<file path="src/rtl/regfile_mp.sv">
// regfile_mp: 2W/2R register file with x0 hardwired, write forwarding, busy scoreboard and sequential clear
module regfile_mp #(
  parameter int XLEN = 32,
  parameter int AW = 5,
  parameter int BYPASS = 1
) (
  input  logic            clk,
  input  logic            rst,
  input  logic            we0,
  input  logic            we1,
  input  logic [AW-1:0]   wa0,
  input  logic [AW-1:0]   wa1,
  input  logic [XLEN-1:0] wd0,
  input  logic [XLEN-1:0] wd1,
  input  logic [AW-1:0]   ra0,
  input  logic [AW-1:0]   ra1,
  output logic [XLEN-1:0] rd0,
  output logic [XLEN-1:0] rd1,
  output logic            busy0,
  output logic            busy1,
  input  logic            rsv_en,
  input  logic [AW-1:0]   rsv_addr,
  input  logic            clr_req,
  output logic            ready
);
  localparam int NREGS = 2 ** AW;
  localparam logic BYP = (BYPASS != 0);
  typedef enum logic {IDLE, CLEAR} state_t;
  state_t state, state_d;
  logic [XLEN-1:0] regs [NREGS];
  logic [NREGS-1:0] busy;
  logic [AW-1:0] cnt;
  logic w0, w1, rsv;
  logic h00, h01, h10, h11;
  assign ready = (state == IDLE);
  assign w0 = we0 && (wa0 != '0) && ready;
  assign w1 = we1 && (wa1 != '0) && ready;
  assign rsv = rsv_en && (rsv_addr != '0) && ready;
  // hNM: write port N hits read port M this cycle (only when forwarding is enabled)
  assign h00 = BYP && w0 && (wa0 == ra0);
  assign h10 = BYP && w1 && (wa1 == ra0);
  assign h01 = BYP && w0 && (wa0 == ra1);
  assign h11 = BYP && w1 && (wa1 == ra1);
  assign rd0 = h10 ? wd1 : h00 ? wd0 : regs[ra0];
  assign rd1 = h11 ? wd1 : h01 ? wd0 : regs[ra1];
  assign busy0 = busy[ra0] && !(h00 || h10);
  assign busy1 = busy[ra1] && !(h01 || h11);
  always_comb begin
    state_d = state;
    if (state == IDLE) state_d = clr_req ? CLEAR : IDLE;
    else state_d = (cnt == AW'(NREGS - 1)) ? IDLE : CLEAR;
  end
  always_ff @(posedge clk) begin
    if (!rst) begin
      for (int i = 0; i < NREGS; i++) regs[i] <= '0;
      busy <= '0;
      cnt <= '0;
      state <= IDLE;
    end else begin
      state <= state_d;
      if (state == CLEAR) begin
        regs[cnt] <= '0;
        busy[cnt] <= 1'b0;
        cnt <= (cnt == AW'(NREGS - 1)) ? '0 : cnt + 1'b1;
      end else begin
        if (clr_req) cnt <= AW'(1);
        if (w0) begin
          regs[wa0] <= wd0;
          busy[wa0] <= 1'b0;
        end
        if (w1) begin
          regs[wa1] <= wd1;
          busy[wa1] <= 1'b0;
        end
        if (rsv) busy[rsv_addr] <= 1'b1;
      end
    end
  end
endmodule

</file>
<file path="config.mk">
export PLATFORM = ihp-sg13g2
export DESIGN_NAME = regfile_mp
export DESIGN_NICKNAME = d
export VERILOG_FILES = /design/src/rtl/regfile_mp.sv
export SDC_FILE = /design/constraint.sdc
export NUM_CORES = 2
export LEC_CHECK = 0
export ABC_AREA = 1
export CORE_UTILIZATION = 45
export CTS_BUF_LIST = sg13g2_buf_8 sg13g2_buf_16
export DETAILED_ROUTE_END_ITERATION = 6
export DONT_BUFFER_PORTS = 1
export SLEW_MARGIN = 20
export SYNTH_ARGS = -nofsm -noshare
export SYNTH_HDL_FRONTEND = slang
export SYNTH_SLANG_ARGS = --single-unit
</file>
<file path="constraint.sdc">
create_clock -name clk -period 1.6 [get_ports clk]
set_input_delay 0.08 -clock clk [delete_from_list [all_inputs] [get_ports clk]]
set_output_delay 0.08 -clock clk [all_outputs]
set_load 0.05 [all_outputs]
</file>
# Word level (Yosys, flattened, before mapping)

Memory sizes are Yosys's and may differ from the RTL's.
Index checks and enable logic that the tools add are counted.

Add/subtract/negate cells: 1
Magnitude comparators: 10
Equal/unequal tests: 5
Muxes and demuxes: 51
Bitwise operators: 8
Reduce and logical (&&, ||, !) cells: 27

Operators with widths:

| operator                                             | number |
|---|---|
| 2-to-1 mux 32 bit                                    | 15 |
| bitwise AND 32 bit                                   | 3 |
| inverter 32 bit                                      | 3 |
| OR reduction 32 bit                                  | 3 |
| < comparator 5 x 6 -> 1 bit (second input constant)  | 6 |
| OR 32 bit                                            | 1 |
| 2-to-1 mux 5 bit                                     | 6 |
| 2-to-1 mux 1 bit                                     | 24 |
| demux 1 bit (select 5 bit)                           | 4 |
| equality test 5 bit                                  | 4 |
| >= comparator 5 x 1 -> 1 bit (second input constant) | 4 |
| logical AND 1 bit                                    | 16 |
| nonzero test 5 bit                                   | 3 |
| binary-select mux 1 bit (select 5 bit)               | 2 |
| adder 5 x 1 -> 5 bit (second input constant)         | 1 |
| equality test 5 bit (second input constant)          | 1 |
| zero test 1 bit                                      | 2 |
| logical OR 1 bit                                     | 2 |
| nonzero test 2 bit                                   | 1 |
| inverter 1 bit                                       | 1 |

Bits in registers: 38
Memory bits (writable): 1024
Input bits: 95
Output and inout port bits: 67
Word-level logic and storage cells: 106
Memories kept: 1

Memory list:

| name | words | bits a word | rd ports | clocked after memory_dff | write ports | RTL line | RTL |
|---|---|---|---|---|---|---|---|
| regs | 32    | 32          | 2        | 0                        | 32          | 30       | `logic [XLEN-1:0] regs [NREGS];` |

# Logic depth before layout (Yosys ltp)

Depth after elaboration: 16
Gate-level depth with buffers: 17
Mapped depth without buffers: 13

# Worst setup path after synthesis

No wires, ideal clock.

Path type: in2out
Start: input ra0[2]
End: output busy0
Arrival time: 1.448 ns
Required time: 1.520 ns
Slack: 0.072 ns
Cell stages on the path: 12
Buffers on the path: 5
Cells stage by stage: buf_2 inv_1 buf_4 nor2_1 buf_2 buf_4 buf_2 a221oi_1 a21oi_1 o21ai_1 a21oi_1 nor3_1

Longest elaborated chain between the ends: 5
Elaborated cells on any way between the ends: 9
Classes of those cells: 2 x eq/ne; 2 x mux; 5 x reduce/logical

Ends and longest elaborated chain:

| item                                                                           | RTL line | RTL |
|---|---|---|
| start, declared                                                                | 15       | `input logic [AW-1:0] ra0,` |
| branches (longest 4 deep; another with binary-select mux 1 bit (select 5 bit)) | n/a      |  |
| logical AND 1 bit *                                                            | 46       | `assign busy0 = busy[ra0] && !(h00 \|\| h10);` |
| end, declared                                                                  | 19       | `output logic busy0,` |

Every way passes the cells marked *. The select of a mux whose other input is x is not followed.

# Worst setup path in the final report

Start: input wa0[3]
End: output rd1[25]

Longest elaborated chain between the ends: 6
Elaborated cells on any way between the ends: 7
Classes of those cells: 1 x eq/ne; 2 x mux; 4 x reduce/logical

Ends and longest elaborated chain:

| item                              | RTL line | RTL |
|---|---|---|
| start, declared                   | 11       | `input logic [AW-1:0] wa0,` |
| nonzero test 5 bit                | 36       | `assign w0 = we0 && (wa0 != '0) && ready;` |
| logical AND 1 bit (2 in series)   | 36       |  |
| logical AND 1 bit *               | 42       | `assign h01 = BYP && w0 && (wa0 == ra1);` |
| 2-to-1 mux 32 bit * (2 in series) | 45       | `assign rd1 = h11 ? wd1 : h01 ? wd0 : regs[ra1];` |
| end, declared                     | 18       | `output logic [XLEN-1:0] rd1,` |

Mark *: on every way between the ends. The rest lies on a longest branch, timed or not.

==> results.toml <==
[logic_synthesis]
yosys_most_used_dff = "sg13g2_dfrbpq_1"
synth.area.mux_share = 0.000963
synth.most_common_cell = "sg13g2_nor2_1"
syn_inst = 12600
synth-seq-cells = 1030
post_synth_most_frequent_cells = "3090 x sg13g2_nor2_1, 1631 x sg13g2_nand3_1, 1573 x sg13g2_nand2_1"
warnings_synthesis = 1
count_of_distinct_cell_types_in_the_synthesized_netlist = 35
dominant_cell_type_by_area_after_synthesis = "sg13g2_dfrbpq_1"
synth_area_um2 = 151000
synth_seq_area_share = 0.335
post_synth_xor_area_fraction = 0.00193
postSynthAreaPerCell_um2 = 12.0
synth-compound-area-share = 0.117
synthDominantCellAreaShare = 0.335
largest_family_of_logic_cells_by_synthesized_area = "simple AND/OR/NAND/NOR gates"
post_synth_main_area_contributors = "sg13g2_dfrbpq_1 33%, sg13g2_nor2_1 15%, sg13g2_nand3_1 9.8%, sg13g2_nand2_1 7.6%, sg13g2_o21ai_1 4.9%"
synth_simple_gate_area_share = 0.420

[min_path]
holdCritPathClass = "in2reg"

[die]
core-area_um2 = 332000
tap_cells = 0
die_x_um = 614
number_of_rows_in_the_core_area = 152
die-height_um = 614
initial_utilization = 0.453
ioPinCount = 162
dieArea_um2 = 377000

[critical_path]
timing.critical_path.cells = "dlygate4sd3_1 > nor2_2 > nand2_2 > nor2b_2 > nor3_2 > nand2_2 > buf_8 > inv_4 > nor2_2 > buf_1 > buf_2 > buf_16 > buf_8 > nand3_1 > nand2_1 > buf_4"
crit_end_element = "output port"
worstPathBufferInverterCount = 8
worst_path_largest_cell_delay_ns = 0.43
worst_reg_to_reg_setup_slack_ns = -0.26
critical-path-top-delay-family = "buffers and inverters"
crit_path_max_fanout = 6
worst_setup_path_start_kind = "primary input"
worst_ep_required_time_ns = 1.52
worst-endpoint-arrival_ns = 1.96
critical_path_class = "in2out"
slowest_stage_cell_on_the_critical_path = "sg13g2_dlygate4sd3_1"

[drt]
drt-initial-drc-count = 10500
drtAntennaViolNets = 0
post_dr_wirelength_cell_um = 36.6
route.detailed.drc = 0
dr_total_vias = 99100
routed_via_density = 6.56
drt_pass1_iterations = 5
drt-total-wl_mm = 554

[run_status]
violations = "fanout limit, setup timing"
status = "finished, violations left"

[global_route]
pin_count_of_the_biggest_net_entering_global_routing = 456
antenna_found_initial = 3
gr-total-overflow = 0
groute.usage.overall = 0.177
grt_pass1_wl_mm = 756
grt_pass1_vias = 90300

[power_and_ir_drop]
irDropWorstVdd_uv = 19600
power_per_cell_area_nw_per_um2 = 353
power.leakage_nw = 9930

[placement]
hpwl_reported_at_the_end_of_detailed_placement_mm = 415
placed_cell_area_um2 = 178000
port-buffer-count = 0
preCtsSetupSlack_ns = -1.08
gpl.final_weighted_congestion = 0.593
placedCellCount = 14700

[sta]
grt_setup_unrepaired = "true"
report.final.hold_viol_count = 0
report.final.setup_viol = 1074
worst_clock_skew_ns = 0.0147
final.setup.worst_slack_ns = -0.436
max_slew_headroom = 0.747
finalSetupTns_ns = -175.12
maxClockFrequency_mhz = 491
fanout_violations = 11
layout_min_cycle_time_ns = 2.04
worst-slew-pin-transition_ns = 0.635
final_min_period_over_clock_period = 1.27
slew_viol_final = 0

[finish]
design.final.nets = 15200
design_area_um2 = 198000
layout-area-overhead-vs-synth_pct = 31.4
post_route_cells_drive_above_1_share = 0.200
final_core_occ = 0.596
layoutNonFillerInstCount = 15100

[clock_tree]
insertion_delay_ns = 0.45
clock_buffer_count_from_cts = 178
cts_tree = "built"
cts.reportedPaths.clkPinSlew_ns = 0.03
ctsLongestPathBuffers = 4
cts_max_level = 5
cts_root_buffer = "sg13g2_buf_16"
clock_sinks = 1030

[job]
maxCapViolCount = 0
power breakdown:
group	internal, mW	total, mW	switching (mW)
registers	35.2	35.3	0.125
logic	4.13	9.30	5.17
clock network	16.3	25.4	9.08
total	55.6	70.0	14.4
registers in the layout (all words and copies together) (netlist names):
name,count
busy,32
regs,992
state,1
cnt,5
per-stage QoR:
step	power, mW	hold slack (ns)
finish	70.0	0.122
detailed placement	43.3	0.199
CTS	68.8	0.0137
floorplan	39.9	0.207
global placement	43.2	0.201
global route	71.2	0.0462
placed cells by master, fill, tap and decap left out, drive strengths merged, types with 15 or more instances in the layout:
cell	instances
nor2	3103
a21oi	738
nor3	96
nand2	1617
a221oi	61
tiehi	1030
dlygate4sd3	86
a22oi	209
nor2b	990
a21o	26
nor4	15
nand3b	28
nand4	25
and2	22
inv	619
buf	2785
nand3	1631
nand2b	154
o21ai	814
dfrbpq	1030
tightest hold or removal path: cells and delay by family:
kind | cells | cell delay (ns)
and+or+nand+nor | 5 | 0.32
buffers and inverters | 1 | 0.11
cell type report:
cell class	instances	area, um2
timing repair buffer	2692	45300
multi-input combinational	9564	82800
antenna	9	49.0
tie	1030	7480
fill	18000	134000
clock inverter	1	7.26
inverter	618	3690
sequential	1030	50500
clock buffer	179	8120
metal layers:
metal | vias up | wire (um) | GRT usage
Metal3 | 7786 | 235000 | 0.276
Metal4 | 474 | 81900 | 0.0428
Metal1 | 45300 | - | -
Metal5 | - | 6930 | 0.00577
Metal2 | 45600 | 230000 | 0.397
path summary, 6_finish.rpt:
kind | start | to | depth (start not counted)
setup / recovery | wa0[3] | rd1[25] | 16
hold / removal | wa1[2] | regs[10][30] | 6
setup reg to reg | state | regs[1][0] | 17
hold reg to reg | regs[15][22] | regs[15][22] | 2
cell families (layout without fill, tap and decap cells):
| family | after synthesis | after routing |
|---|---|---|
| DFF | 1030 | 1030 |
| other | 1 | 1039 |
| buffers and inverters | 1967 | 3490 |
| muxes | 8 | 8 |
| xor gates and xnor gates | 20 | 20 |
| AOI/OAI and AO/OA | 1848 | 1848 |
| and+or+nand+nor | 7688 | 7688 |
what timing repair did:
item,CTS,global route
hold endpoints to repair,347,0
gates cloned,0,10
setup endpoints to repair,821,1084
resized for setup,579,585
hold buffers,86,0
pin swaps,190,225
setup buffers,112,80
Power figures use the tool's default switching activity.
